--- src/rtl/tank_pkg.sv ---
// Shared tank-game constants: grid limits, parking coordinate and the
// direction encoding, plus the field-edge test used by each bullet slot.
package tank_pkg;

    localparam int CW = 5;

    localparam logic [1:0] DIR_UP = 2'b00;
    localparam logic [1:0] DIR_DN = 2'b01;
    localparam logic [1:0] DIR_LF = 2'b10;
    localparam logic [1:0] DIR_RT = 2'b11;

    localparam logic [CW-1:0] X_MAX = 5'd15;
    localparam logic [CW-1:0] Y_MAX = 5'd19;
    localparam logic [CW-1:0] PARK  = 5'd31;

    // True when one more step in dir would leave the field.
    function automatic logic at_edge(
        input logic [CW-1:0] x,
        input logic [CW-1:0] y,
        input logic [1:0]    dir
    );
        logic e;
        e = 1'b0;
        unique case (dir)
            DIR_UP: e = (y == Y_MAX);
            DIR_DN: e = (y == '0);
            DIR_LF: e = (x == X_MAX);
            DIR_RT: e = (x == '0);
        endcase
        return e;
    endfunction

endpackage

--- src/rtl/bullet_slot.sv ---
// One bullet: active flag, position and heading. Loads on spawn, steps on
// tick, retires at the field edge, clears on a target match.
// Ports: clk/rst; load + ld_x/ld_y/ld_dir spawn data; step move tick;
// tgt_valid/tgt_x/tgt_y target; act/x/y registered state (PARK when idle);
// match = this slot sits on the target; act_nxt = next-cycle active flag.
module bullet_slot
    import tank_pkg::*;
(
    input  logic          clk,
    input  logic          rst,
    input  logic          load,
    input  logic [CW-1:0] ld_x,
    input  logic [CW-1:0] ld_y,
    input  logic [1:0]    ld_dir,
    input  logic          step,
    input  logic          tgt_valid,
    input  logic [CW-1:0] tgt_x,
    input  logic [CW-1:0] tgt_y,
    output logic          act,
    output logic [CW-1:0] x,
    output logic [CW-1:0] y,
    output logic          match,
    output logic          act_nxt
);

    logic [1:0]    dir;
    logic [CW-1:0] x_nxt;
    logic [CW-1:0] y_nxt;
    logic [1:0]    dir_nxt;

    assign match = act & tgt_valid & (x == tgt_x) & (y == tgt_y);

    // Priority: spawn (only ever into an idle slot) > hit > edge > move.
    always_comb begin
        act_nxt = act;
        x_nxt   = x;
        y_nxt   = y;
        dir_nxt = dir;
        if (load) begin
            act_nxt = 1'b1;
            x_nxt   = ld_x;
            y_nxt   = ld_y;
            dir_nxt = ld_dir;
        end else if (act) begin
            if (match) begin
                act_nxt = 1'b0;
                x_nxt   = PARK;
                y_nxt   = PARK;
            end else if (step) begin
                if (at_edge(x, y, dir)) begin
                    act_nxt = 1'b0;
                    x_nxt   = PARK;
                    y_nxt   = PARK;
                end else begin
                    unique case (dir)
                        DIR_UP: y_nxt = y + 5'd1;
                        DIR_DN: y_nxt = y - 5'd1;
                        DIR_LF: x_nxt = x + 5'd1;
                        DIR_RT: x_nxt = x - 5'd1;
                    endcase
                end
            end
        end
    end

    always_ff @(posedge clk) begin
        if (rst) begin
            act <= 1'b0;
            x   <= PARK;
            y   <= PARK;
            dir <= DIR_UP;
        end else begin
            act <= act_nxt;
            x   <= x_nxt;
            y   <= y_nxt;
            dir <= dir_nxt;
        end
    end

endmodule

--- src/rtl/bullet_ctrl.sv ---
// Player bullet controller: tick synchroniser, fire edge detect, spawn
// cooldown, lowest-free-slot allocation, hit pulse and active count.
// Ports: clk/rst; clk_4Hz game tick level; tank_en/bul_sht/tank_x/tank_y/
// tank_dir from the tank; tgt_valid/tgt_x/tgt_y target; bul_x/bul_y packed
// slot positions; bul_act slot flags; bul_cnt active count; hit pulse.
module bullet_ctrl
    import tank_pkg::*;
#(
    parameter int NUM_BUL  = 4,
    parameter int COOLDOWN = 2
) (
    input  logic                    clk,
    input  logic                    rst,
    input  logic                    clk_4Hz,
    input  logic                    tank_en,
    input  logic                    bul_sht,
    input  logic [CW-1:0]           tank_x,
    input  logic [CW-1:0]           tank_y,
    input  logic [1:0]              tank_dir,
    input  logic                    tgt_valid,
    input  logic [CW-1:0]           tgt_x,
    input  logic [CW-1:0]           tgt_y,
    output logic [CW*NUM_BUL-1:0]   bul_x,
    output logic [CW*NUM_BUL-1:0]   bul_y,
    output logic [NUM_BUL-1:0]      bul_act,
    output logic [2:0]              bul_cnt,
    output logic                    hit
);

    localparam int CDW = $clog2(COOLDOWN + 1);

    logic               s1, s2, s3;
    logic               tick;
    logic               sht_q;
    logic               fire;
    logic [CDW-1:0]     cd;
    logic [NUM_BUL-1:0] free;
    logic [NUM_BUL-1:0] sel;
    logic               spawn;
    logic [NUM_BUL-1:0] load;
    logic [NUM_BUL-1:0] match;
    logic [NUM_BUL-1:0] act_nxt;
    logic [2:0]         cnt_nxt;

    assign fire  = bul_sht & ~sht_q;
    assign free  = ~bul_act;
    // Isolate the lowest set bit of free.
    assign sel   = free & (~free + 1'b1);
    assign spawn = fire & tank_en & (cd == '0) & (|free);
    assign load  = spawn ? sel : '0;

    always_comb begin
        cnt_nxt = '0;
        for (int i = 0; i < NUM_BUL; i++) begin
            cnt_nxt = cnt_nxt + 3'(act_nxt[i]);
        end
    end

    for (genvar g = 0; g < NUM_BUL; g++) begin : g_slot
        bullet_slot u_slot (
            .clk       (clk),
            .rst       (rst),
            .load      (load[g]),
            .ld_x      (tank_x),
            .ld_y      (tank_y),
            .ld_dir    (tank_dir),
            .step      (tick),
            .tgt_valid (tgt_valid),
            .tgt_x     (tgt_x),
            .tgt_y     (tgt_y),
            .act       (bul_act[g]),
            .x         (bul_x[CW*g +: CW]),
            .y         (bul_y[CW*g +: CW]),
            .match     (match[g]),
            .act_nxt   (act_nxt[g])
        );
    end

    always_ff @(posedge clk) begin
        if (rst) begin
            s1      <= 1'b0;
            s2      <= 1'b0;
            s3      <= 1'b0;
            tick    <= 1'b0;
            sht_q   <= 1'b0;
            cd      <= '0;
            bul_cnt <= '0;
            hit     <= 1'b0;
        end else begin
            s1      <= clk_4Hz;
            s2      <= s1;
            s3      <= s2;
            tick    <= s2 & ~s3;
            sht_q   <= bul_sht;
            bul_cnt <= cnt_nxt;
            hit     <= |match;
            if (spawn) begin
                cd <= CDW'(COOLDOWN);
            end else if (tick && cd != '0) begin
                cd <= cd - CDW'(1);
            end
        end
    end

endmodule
--- config.mk ---
export PLATFORM = ihp-sg13g2
export DESIGN_NAME = bullet_ctrl
export DESIGN_NICKNAME = d
export VERILOG_FILES = /design/src/rtl/tank_pkg.sv /design/src/rtl/bullet_slot.sv /design/src/rtl/bullet_ctrl.sv
export SDC_FILE = /design/constraint.sdc
export NUM_CORES = 1
export LEC_CHECK = 0
export BUFFER_PORTS_ARGS = -buffer_cell sg13g2_buf_2
export CAP_MARGIN = 25
export CORE_MARGIN = 20
export CORE_UTILIZATION = 40
export DETAILED_ROUTE_END_ITERATION = 7
export PLACE_DENSITY = 0.69
export SLEW_MARGIN = 20
export SYNTH_ARGS = -nofsm -noshare
export SYNTH_HDL_FRONTEND = slang
export SYNTH_SLANG_ARGS = --single-unit
--- constraint.sdc ---
create_clock -name clk -period 1.7 [get_ports clk]
set_clock_uncertainty 0.05 [all_clocks]
set_input_delay 0.17 -clock clk [delete_from_list [all_inputs] [get_ports clk]]
set_output_delay 0.17 -clock clk [all_outputs]
set_load 0.03 [all_outputs]
* Yosys cells after proc, flatten, opt, wreduce, memory -nomap -nowiden
Cells that the tools add are included. W data, S select, Z words.
Storage, ports and cells: input bits 28, bits in registers 63
Operators by class: muxes and demuxes 91, reductions and logical operators 43, bitwise operators 22, eq/ne operators 28, add/sub/neg operators 21
Operator list (count):
- $mux W5 | 40
- $pmux W5 S2 | 8
- $add A5 B1 Y5 const B | 8
- $eq A5 B5 Y1 | 8
- $logic_not A5 Y1 | 8
- $reduce_bool A5 Y1 | 8
- $sub A5 B1 Y5 const B | 8
- $mux W1 | 36
- $reduce_and A3 Y1 | 8
- $eq A5 B4 Y1 const B | 4
- $eq A5 B5 Y1 const B | 4
- $and A1 B1 Y1 | 17
- $eq A2 B2 Y1 const B | 8
- $pmux W1 S4 | 4
- $reduce_bool A2 Y1 | 6
- $reduce_bool A3 Y1 | 4
- $logic_not A2 Y1 | 5
- $eq A2 B1 Y1 const B | 4
- $not A4 Y4 | 2
- $reduce_or A4 Y1 | 2
- $add A4 B1 Y4 const B | 1
- $and A4 B4 Y4 | 1
- $mux W2 | 2
- $mux W4 | 1
- other kinds (7) | 8

* Depth between registers and ports, before layout
Gate-level depths: netlist of run 1.
word-level depth 15, mapped depth 10, gate-level depth less buffers 8

* By module
A second synthesis of run 1 with hierarchy kept.
Second synthesis, totals: cells, all modules 721, area total of the unflattened synthesis 9976.9 um2
By module, submodules not included:
- bullet_slot at g_slot[0].u_slot ... | area an instance 2224.4 um2, cells an instance 166, instances 3, sequential area each 636.9 um2
- bullet_slot at g_slot[3].u_slot | area an instance 2380.3 um2, cells an instance 175, instances 1, sequential area each 636.9 um2
- bullet_ctrl | area an instance 923.5 um2, cells an instance 48, instances 1, sequential area each 538.9 um2

* Worst setup path before layout of run 1
OpenSTA, ideal clock, no wires.
kind reg-to-reg, start point register g_slot[0].u_slot.x[1], end point register g_slot[0].u_slot.y[4], period minus slack after synthesis 1647 ps, required time 1531 ps, buffers on the path 2, path slack 53 ps, arrival 1478 ps, stages on the path, launching flop included 10, library setup time 119 ps, cell sequence dfrbpq_1 buf_1 xor2_1 nor4_1 and3_1 buf_1 a21oi_1 o21ai_1 mux2_1 or2_1
Between the ends: cells in the longest elaborated chain, start to end 11, elaborated cells on any way between the ends 18, those cells by class eq/ne (2); mux (10); bitwise (2); reduce/logical (4)
Ends and longest elaborated chain:
- start: declaration | line bullet_slot.sv:20 | output logic [CW-1:0] x,
- start signal: assignment | line bullet_slot.sv:74 | x <= x_nxt;
- $eq A5 B4 Y1 / $logic_not A5 Y1 (equally long branches) | line tank_pkg.sv:27, tank_pkg.sv:28
- $pmux W1 S4 | line tank_pkg.sv:24 | unique case (dir)
- $mux W1 | line bullet_slot.sv:49 | end else if (step) begin
- $mux W1 | line bullet_slot.sv:45 | if (match) begin
- $mux W1 | line bullet_slot.sv:44 | end else if (act) begin
- $mux W1 | line bullet_slot.sv:39 | if (load) begin
- $mux W5 | line bullet_slot.sv:50 | if (at_edge(x, y, dir)) begin
- $mux W5 | line bullet_slot.sv:49
- $mux W5 | line bullet_slot.sv:45
- $mux W5 | line bullet_slot.sv:44
- $mux W5 | line bullet_slot.sv:39
- end signal: assignment | line bullet_slot.sv:75 | y <= y_nxt;
- end: declaration | line bullet_slot.sv:21 | output logic [CW-1:0] y,
Several ways; a longest one is shown, not always the timed one. The select of a mux whose other input is x is not followed. A chain may end at the register's enable or synchronous reset.

* Worst setup path after layout of run 1
start point register g_slot[3].u_slot.x[0], end point register bul_cnt[0]
Between the ends: cells in the longest elaborated chain, start to end 12, elaborated cells on any way between the ends 16, those cells by class add/sub (1); eq/ne (2); mux (10); bitwise (2); reduce/logical (1)
Ends and longest elaborated chain:
- start: declaration | line bullet_slot.sv:20
- start signal: assignment | line bullet_slot.sv:74
- $eq A5 B4 Y1 / $logic_not A5 Y1 (equally long branches) | line tank_pkg.sv:27, tank_pkg.sv:28
- $pmux W1 S4 | line tank_pkg.sv:24
- $mux W1 | line bullet_slot.sv:49
- $mux W1 | line bullet_slot.sv:45
- $mux W1 | line bullet_slot.sv:44
- $mux W1 | line bullet_slot.sv:39
- $mux W1 | line bullet_slot.sv:50
- $mux W1 | line bullet_slot.sv:49
- $mux W1 * | line bullet_slot.sv:45
- $mux W1 * | line bullet_slot.sv:44
- $mux W1 * | line bullet_slot.sv:39
- $add A3 B1 Y3 * | line bullet_ctrl.sv:55 | cnt_nxt = cnt_nxt + 3'(act_nxt[i]);
- end signal: assignment | line bullet_ctrl.sv:95 | bul_cnt <= cnt_nxt;
- end: declaration | line bullet_ctrl.sv:26 | output logic [2:0] bul_cnt,
Every way passes the cells marked *; elsewhere a longest branch is shown, timed or not. The select of a mux whose other input is x is not followed.

==> impl_results.md, run 1 <==
* Vias in the first global route at 5664
* Sink Count at 63
* Synthesized area at 0.00955 mm2
* Status: finished, violations left
* Initial Util at 41.0%
* Standard-cell rows at 40
* Ranking of synthesized cells by area: dfrbpq_1, o21ai_1, a21oi_1
* Layout fillers at 1443
* Buffers on Ports at 75
* Worst Setup EP: bul_cnt[0]
* CP Launch Type: register
* Metal2 Wirelength at 11600 um
* Chip Width at 195 um
* Post-DP HPWL at 19800 um
* Flop2flop setup slack at 0.11 ns
* Most common cell on crit path: xnor2_1
* Die H at 195 um
* HP Class: primary input to register
* Die area at 0.0378 mm2
* Final period util at 93.4%
* Yosys top cell by area: dfrbpq_1
* Starting DRT DRC Count at 326
* Critical path peak fanout at 7
* Hold Path Cell Cnt at 3
* Min cycle time layout at 1.59 ns
* Crit path capture type: register
* Arrival @ worst endpoint at 1.71 ns
* Congestion Overflow GR at 0
* Via density per instance at 6.21
* Worst-Margin Slew at 0.262 ns
* Largest net degree at the start of global routing at 17
* Yosys warnings at 1
* Worst r2r src: g_slot[3].u_slot.x[0]
* Total power at 4.36 mW
* DR vias at 5742
* P_leak at 776 nW
* Seq/Total Area, Yosys at 32.3%
* Final Setup Violations at 0
* Slowest stage delay, CP at 0.24 ns
* Pins over their slew limit at 0
* Core footprint at 0.0233 mm2
* Average size of a mapped cell at 12.9 um2
* Maximum clock insertion buffer count at 2
* Critical Path Source: g_slot[3].u_slot.x[0]
* Violated checks: fanout limit
* Worst slew margin at 89.5%
* Initial antenna violation count at 0
* Clock transition at path regs at 0.03 ns
* WL Metal4 at 1530 um
* DP Worst Slack at 0.0726 ns
* Cells along the critical path: nor3_1 -> nand4_1 -> a21oi_2 -> o21ai_1 -> a21oi_1 -> xnor2_1 -> xnor2_1 -> nor2_1
* Kind of critical path: register to register
* RR Endpoint: bul_cnt[0]
* Routed Metal3 length at 12200 um
* GP Congestion at 0.537
* CTS HTree Levels at 4
* Sum Neg Setup Slack at 0 ns
* WP data required at 1.82 ns
* Gate Count Post-Synth at 743
* Nets at 954
* Max-fanout violation count at 1
* Final WS setup at 0.112 ns
* Most common cell after layout, fill and taps aside: buf_1
* Global-route wire length before repair at 38500 um
* Power density over the cells at 373 mW/mm2
* Total wire length at 25400 um
* Total CTS buffers at 17
* Post-synth top area share at 32.3%
* Top Metal Used: Metal5
* N_taps at 0
* Area delta synth->final at 22.5%
* Worst-skew pair later-pin latency at 0.30 ns
* Final hold vios at 0
* ANT cells at 0
* Wire length per cell at 27.5 um
* CTS root buffer: buf_8
* GRT Util Overall at 8.96%
* R2R cell count at 8
* CTS tree: built
* Final ANT Viol Nets at 0
* F_max at 0.630 GHz
* Yosys reg bits at 63
* Pre-Repair DR Iteration Count at 5
* # DRC at 0
* Max_cap viols at 0
* Share of layout cells above drive strength 1 at 12.3%
* Netlist cell types at 31
* Maximum VDD drop at 7.74 mV
* Num ports at 76
* Final Core Density at 50.2%
* Max stage delay cell, worst path: nand4_1
* Most frequent cells in the layout: buf_1, o21ai_1, buf_2
-- through the flow --
stage | cell area, um2 | hold slack, ns | cells
after global routing | 11700 | 0.0238 | 925
after CTS | 11600 | 0.0345 | 915
after global placement | 10800 | 0.166 | 895
after floorplan | 10000 | 0.164 | 805
after detailed placement | 10800 | 0.180 | 895
final | 11700 | 0.0513 | 925
-- synthesized netlist by cell type --
master,count
o21ai_1,92
buf_1,69
a21oi_1,68
nand2_1,67
dfrbpq_1,63
nor2_1,54
xor2_1,42
nor3_1,36
nand3_1,34
inv_1,29
a22oi_1,20
a21o_1,19
nor4_1,19
nor2b_1,18
xnor2_1,18
and2_1,16
mux2_1,13
nand4_1,12
nand2b_1,10
nand3b_1,8
or2_1,7
and4_1,5
buf_2,4
or3_1,4
a221oi_1,3
and3_1,3
or4_1,3
inv_2,2
nand2_2,2
nor4_2,2
tiehi,1
-- where the power goes --
part / internal, mW / switching, mW
registers: 1.93 / 0.0375
logic: 0.175 / 0.270
clock network: 1.41 / 0.543
total: 3.51 / 0.850
-- area by class of cell --
type | instances | area (um2) | area share (%)
Clock buffer | 17 | 749 | 6.41
Clock inverter | 1 | 5.44 | 0.0465
Inverter | 31 | 172 | 1.47
Multi-Input combinational cell | 575 | 5780 | 49.4
Sequential cell | 63 | 3100 | 26.5
Tie cell | 63 | 457 | 3.91
Timing Repair Buffer | 175 | 1430 | 12.3
-- worst min path at each step --
stage / startpoint / slack (ns) / end
floorplan: s3 / 0.16 / tick
global placement: s3 / 0.17 / tick
detailed placement: s3 / 0.18 / tick
CTS: tank_x[0] / 0.03 / g_slot[1].u_slot.x[0]
global route: tank_x[0] / 0.02 / g_slot[1].u_slot.x[0]
finish: tank_x[0] / 0.05 / g_slot[1].u_slot.x[0]
-- sequential cells by signal, indices dropped and copies added, names as in the netlist --
| register | cells |
|---|---|
| bul_cnt | 3 |
| cd | 2 |
| g_slot.u_slot.act | 4 |
| g_slot.u_slot.dir | 8 |
| g_slot.u_slot.x | 20 |
| g_slot.u_slot.y | 20 |
| hit | 1 |
| s1 | 1 |
| s2 | 1 |
| s3 | 1 |
| sht_q | 1 |
| tick | 1 |
-- layer usage --
metal,global-route usage [%],vias to the layer above
Metal1,-,2915
Metal2,20.6,2579
Metal3,15.4,240
Metal4,0.407,8
Metal5,0,-
-- repair_timing --
item	CTS	global route
endpoints found under the hold margin	2	0
resized for setup	0	11
setup endpoints to repair	0	16
hold buffers	2	0
setup buffers	0	10
-- cells by family (layout without fill, tap and decap cells) --
family | after synthesis | count (layout) | share of synthesized area (%)
compound gates | 202 | 202 | 20.5
xor+xnor | 60 | 60 | 9.12
buf+inv | 104 | 224 | 7.43
flops | 63 | 63 | 32.3
mux | 13 | 13 | 2.47
other cells | 1 | 63 | 0.0760
simple gates | 300 | 300 | 28.1
-- critical path: cells and delay by family, from the launching register on --
family,cells,cell delay [ns]
XOR/XNOR,2,0.27
AO/OA/AOI/OAI,3,0.46
AND/OR/NAND/NOR,3,0.44
flip-flops,1,0.23
Power figures use the tool's default switching activity.
==> run 2, diff against run 1 <==
Settings changed: ABC_AREA set to 1, PLACE_DENSITY 0.69 to 0.68.
==> run 2 against run 1 <==
Register-to-register slack better by 0.05 ns. Fmax is 1.0% lower. Die area is 8.3% higher. Area after synthesis is 10% higher. The flow still finishes with violations (fanout limit). Wire length is 1.1% higher. Design area is 3.2% higher. First-iteration DRC count is 43% higher. Core utilization is 3.3 points lower.
==> impl_results.md, run 2 <==
* Sum Neg Setup Slack at 0 ns
* Hold EP: g_slot[2].u_slot.y[3]
* Initial antenna violation count at 0
* Share of layout cells above drive strength 1 at 18.2%
* Vias in the first global route at 5704
* Multiplexer area fraction after synthesis at 0%
* CP Launch Type: primary input
* CTS HTree Levels at 4
* CP Buf/Inv Count at 6
* Maximum VDD drop at 10.6 mV
* Yosys warnings at 1
* Kind of critical path: primary input to register
* Cells along the critical path: dlygate4sd3_1 -> buf_2 -> inv_2 -> nor3_2 -> nand2_2 -> a21oi_2 -> nand3_1 -> buf_1 -> nand2_2 -> inv_4 -> a21oi_2 -> buf_1 -> o21ai_1 -> o21ai_1
* Total CTS buffers at 17
* # DRC at 0
* Compound-Gate Fraction of Synth Area at 15.1%
* Seq/Total Area, Yosys at 29.3%
* Congestion Overflow GR at 0
* Worst-skew pair later-pin latency at 0.31 ns
* Final WS setup at 0.0961 ns
* Final hold vios at 0
* Initial Util at 41.0%
* DP Worst Slack at 0.146 ns
* Gr busiest metal: Metal2
* Worst slew margin at 87.3%
* Max-fanout violation count at 1
* Total wire length at 25700 um
* Kind of cell adding the most delay to the critical path: buffers and inverters
* XOR/XNOR Fraction of Synth Area at 7.57%
* Power density over the cells at 357 mW/mm2
* F_max at 0.623 GHz
* CTS root buffer: buf_8
* Flop2flop setup slack at 0.16 ns
* Count leader, synth: nand2_1
* Max stage delay cell, worst path: dlygate4sd3_1
* Hold path start: tank_y[3]
* RR Endpoint: g_slot[1].u_slot.y[1]
* Pins over their slew limit at 0
* Most frequent cells in the layout: nand2_1, nor2_1, buf_2
* GRT Util Overall at 8.52%
* Top Registers: g_slot.u_slot.x x20, g_slot.u_slot.y x20, g_slot.u_slot.dir x8
* Yosys reg bits at 63
* Largest net degree at the start of global routing at 17
* Slowest stage delay, CP at 0.35 ns
* Layout fillers at 1703
* Yosys top cell by area: dfrbpq_1
* ANT cells at 0
* N_taps at 0
* Crit path capture type: register
* Pre-Repair DR Iteration Count at 5
* CTS tree: built
* Clock transition at path regs at 0.03 ns
* Nets at 1057
* Starting DRT DRC Count at 467
* Buffers on Ports at 75
* Gate Count Post-Synth at 871
* Worst-Margin Slew at 0.319 ns
* Maximum clock insertion buffer count at 2
* Standard-cell rows at 42
* Worst r2r src: g_slot[1].u_slot.act
* Ranking of synthesized cells by area: dfrbpq_1, nand2_1, nor2_1
* Sink Count at 63
* Global-route wire length before repair at 39500 um
* Synthesized area at 0.0106 mm2
* Netlist cell types at 34
* WP data required at 1.83 ns
* Violated checks: fanout limit
* Core footprint at 0.0258 mm2
* Hold Path Cell Cnt at 3
* Num ports at 76
* Global Route Metal2 Usage at 21.8%
* Min cycle time layout at 1.60 ns
* Max_cap viols at 0
* Synth cell count leaders: nand2_1, nor2_1, a21oi_1, inv_1, dfrbpq_1
* RSZ-0062 raised after global routing: false
* Wire length per cell at 25.0 um
* Metal4 Use GR at 0.107%
* Post-synth top area share at 29.3%
* Dominant synthesized flop cell: dfrbpq_1
* Largest family of logic cells by synthesized area: simple AND/OR/NAND/NOR gates
* Area delta synth->final at 14.4%
* Most common cell after layout, fill and taps aside: nand2_1
* Critical path peak fanout at 8
* Post-synthesis simple-gate area fraction at 34.6%
* Final Setup Violations at 0
* Status: finished, violations left
* GRT Metal3 Usage at 13.1%
* Average size of a mapped cell at 12.1 um2
* Final ANT Viol Nets at 0
* Chip Width at 202 um
* HP Class: primary input to register
* Crit path depth at 14
* Via density per instance at 5.88
* Die area at 0.0410 mm2
* R2R cell count at 11
* Post-DP HPWL at 21100 um
* Die H at 202 um
* GP Congestion at 0.551
* DR vias at 6042
* P_leak at 895 nW
* Arrival @ worst endpoint at 1.73 ns
* Final period util at 94.3%
[run 2: cell count changes after synthesis, moves of 27 or more]
cell | before | now
nor2_1 | 54 | 115
o21ai_1 | 92 | 44
xor2_1 | 42 | 15
buf_1 | 69 | 11
nand2_1 | 67 | 170
inv_1 | 29 | 67
[run 2: worst max path at each step]
stage / slack [ns] / startpoint / endpoint
floorplan: 0.29 / g_slot[3].u_slot.y[3] / g_slot[3].u_slot.x[1]
global placement: 0.16 / g_slot[3].u_slot.x[4] / g_slot[3].u_slot.x[3]
detailed placement: 0.15 / g_slot[3].u_slot.x[4] / g_slot[3].u_slot.x[3]
CTS: 0.12 / g_slot[3].u_slot.x[4] / g_slot[3].u_slot.x[3]
global route: 0.005 / g_slot[0].u_slot.y[1] / g_slot[0].u_slot.x[4]
finish: 0.1 / bul_sht / g_slot[1].u_slot.y[4]
[run 2: kinds of logic (layout without fill, tap and decap cells)]
group / count (synthesis) / in the layout
other: 1 / 63
XOR/XNOR: 55 / 55
buffers and inverters: 151 / 246
flip-flops: 63 / 63
AO/OA/AOI/OAI: 160 / 160
AND/OR/NAND/NOR: 441 / 441
[run 2: stage by stage]
stage	hold WS [ns]	utilization, %	power (mW)	std cells	instance area [um2]
after global routing	0.0239	46.9	4.47	1028	12100
after CTS	0.0370	46.8	4.34	1025	12000
after floorplan	0.171	-	2.25	933	11000
after detailed placement	0.177	43.7	2.35	1005	11300
after global placement	0.177	43.7	2.35	1005	11300
final	0.0521	46.9	4.30	1028	12100
[run 2: repair_timing]
action,in CTS,in global routing
resized for setup,0,3
setup endpoints to repair,0,4
endpoints found under the hold margin,2,0
setup buffers,0,3
hold buffers,2,0
[run 2: area by class of cell]
class                      instances  area (um2)  share of cell area (%)
clock buffer                      17         749                    6.21
clock inverter                     1        5.44                  0.0451
inverter                         104         680                    5.64
multi-input combinational        656        6040                    50.0
sequential                        63        3090                    25.6
tie                               63         457                    3.79
timing repair buffer             124        1060                    8.76
[run 2: routing by layer]
metal / share of wire [%] / wire [um] / up-vias
Metal1: - / - / 3114
Metal2: 51 / 13200 / 2698
Metal3: 43 / 10900 / 220
Metal4: 6.0 / 1540 / 10
Metal5: 0.28 / 73 / -
[run 2: worst min-delay path: stages]
cell     delay [ns]
buf_2          0.06
a21oi_1        0.07
o21ai_1        0.06
[run 2: power breakdown]
| group | internal [mW] | switching [mW] |
|---|---|---|
| registers | 1.92 | 0.0269 |
| logic | 0.136 | 0.265 |
| clock network | 1.41 | 0.550 |
| total | 3.46 | 0.842 |
==> run 3, diff against run 2 <==
Settings changed: MAX_ROUTING_LAYER set to Metal4.
==> run 3 against run 2 <==
The flow still finishes with violations (fanout limit). Register-to-register slack is essentially flat. Clock power is essentially flat. Critical path type unchanged. Count of clock-buffer cells in the layout unchanged. Worst hold slack worse by 0.0014 ns. Critical path depth unchanged. Combinational power hardly changed. Fmax grew 3.3%. Critical endpoint is now g_slot[1].u_slot.y[1].
==> impl_results.md, run 3 (same netlist as run 2, synthesis figures left out) <==
* RSZ-0062 raised after global routing: false
* CTS root buffer: buf_8
* DP Worst Slack at 0.146 ns
* Cells along the critical path: dlygate4sd3_1 -> buf_2 -> inv_2 -> nor3_2 -> nand2_2 -> a21oi_2 -> nand3_1 -> buf_1 -> nand2_2 -> inv_4 -> a21oi_2 -> buf_1 -> a21oi_1 -> o21ai_1
* Worst-skew pair later-pin latency at 0.31 ns
* Flop2flop setup slack at 0.17 ns
* Hold path start: tank_y[3]
* Pre-Repair DR Iteration Count at 5
* CTS HTree Levels at 4
* Post-DP HPWL at 21100 um
* Largest net degree at the start of global routing at 17
* Max-fanout violation count at 1
* Vias in the first global route at 5754
* Sum Neg Setup Slack at 0 ns
* Final hold vios at 0
* Comb pwr share at 9.3%
* Kind of critical path: primary input to register
* Buffers on Ports at 75
* N_taps at 0
* Critical path peak fanout at 8
* Top Registers: g_slot.u_slot.x x20, g_slot.u_slot.y x20, g_slot.u_slot.dir x8
* Most common cell after layout, fill and taps aside: nand2_1
* ANT cells at 0
* P_leak at 894 nW
* Internal Power at 3.46 mW
* Nets at 1058
* Core footprint at 0.0258 mm2
* Max_cap viols at 0
* Maximum VDD drop at 10.7 mV
* Arrival @ worst endpoint at 1.67 ns
* Register share of total power at 45.2%
* Power density over the cells at 356 mW/mm2
* Worst r2r src: g_slot[1].u_slot.act
* Share of layout cells above drive strength 1 at 18.2%
* Min cycle time layout at 1.55 ns
* Wire length per cell at 25.1 um
* Worst slew margin at 87.2%
* CTS tree: built
* Chip Width at 202 um
* # DRC at 0
* F_max at 0.644 GHz
* RR Endpoint: bul_cnt[0]
* Congestion Overflow GR at 0
* Max stage delay cell, worst path: dlygate4sd3_1
* GRT Util Overall at 11.8%
* Most frequent cells in the layout: nand2_1, nor2_1, buf_2
* Die area at 0.0410 mm2
* Standard-cell rows at 42
* WP data required at 1.82 ns
* HP Class: primary input to register
* Final Setup Violations at 0
* Final Core Density at 46.9%
* Slowest stage delay, CP at 0.35 ns
* Num ports at 76
* Switch share at 19.5%
* Maximum clock insertion buffer count at 2
* Final period util at 91.4%
* Switching power at 839 uW
* Worst Hold Slack at 0.0507 ns
* Status: finished, violations left
* Area delta synth->final at 14.5%
* Total wire length at 25800 um
* Final WS setup at 0.147 ns
* Hold EP: g_slot[2].u_slot.y[3]
* R2R cell count at 11
* Initial Util at 41.0%
* Crit path capture type: register
* Via density per instance at 5.82
* DR vias at 5988
* GP Congestion at 0.685
* CP Launch Type: primary input
* Die H at 202 um
* Starting DRT DRC Count at 411
* Clock transition at path regs at 0.03 ns
* Clk network pwr share at 45.5%
* Initial antenna violation count at 0
* Violated checks: fanout limit
* Sink Count at 63
* Final ANT Viol Nets at 0
* Worst-Margin Slew at 0.320 ns
* Total CTS buffers at 17
* Pins over their slew limit at 0
* Total power at 4.30 mW
* Global-route wire length before repair at 39500 um
* Hold Path Cell Cnt at 3
==> run 3: worst max path at each step <==
stage | from | end | slack (ns)
global route | g_slot[1].u_slot.x[3] | g_slot[1].u_slot.y[4] | 0.007
CTS | g_slot[3].u_slot.x[4] | g_slot[3].u_slot.x[3] | 0.12
global placement | g_slot[3].u_slot.x[4] | g_slot[3].u_slot.x[3] | 0.16
detailed placement | g_slot[3].u_slot.x[4] | g_slot[3].u_slot.x[3] | 0.15
floorplan | g_slot[3].u_slot.y[3] | g_slot[3].u_slot.x[1] | 0.29
finish | bul_sht | g_slot[1].u_slot.y[1] | 0.15
==> run 3: worst max-delay path: cells and delay by family <==
family	cells	cell delay, ns
AOI/OAI and AO/OA	4	0.34
and+or+nand+nor	4	0.37
buffers and inverters	6	0.76
==> run 3: timing repair <==
item,4_1_cts,5_1_grt
hold buffers,2,0
setup buffers,0,4
setup endpoints to repair,0,4
endpoints found under the hold margin,2,0
gates resized for setup,0,3
==> run 3: final cells by class <==
| class | count | area [um2] |
|---|---|---|
| sequential | 63 | 3090 |
| tie | 63 | 457 |
| inverter | 104 | 680 |
| timing repair buffer | 125 | 1070 |
| clock buffer | 17 | 749 |
| clock inverter | 1 | 5.44 |
| multi-input combinational | 656 | 6040 |
| fill | 1704 | 13700 |
==> run 3: stage by stage <==
stage	cells	cell area, um2
6_report	1029	12100
3_5_place_dp	1005	11300
3_3_place_gp	1005	11300
4_1_cts	1025	12000
5_1_grt	1029	12100
2_1_floorplan	933	11000
==> run 3: per-layer routing <==
layer / part of all wire (%) / wire [um] / up-vias / global-route usage, %
Metal5: 0 / 0 / - / -
Metal4: 6.8 / 1750 / 0 / 0.107
Metal3: 43 / 11000 / 226 / 13.1
Metal2: 51 / 13100 / 2644 / 22.0
Metal1: - / - / 3118 / -
==> run 3: power by group through the flow <==
stage / sequential [mW] / clock [mW] / combinational (mW)
after global routing: 1.95 / 2.07 / 0.448
after detailed placement: 1.96 / 0 / 0.392
after floorplan: 1.96 / 0 / 0.292
after CTS: 1.94 / 2.00 / 0.397
final: 1.94 / 1.96 / 0.400
after global placement: 1.96 / 0 / 0.389
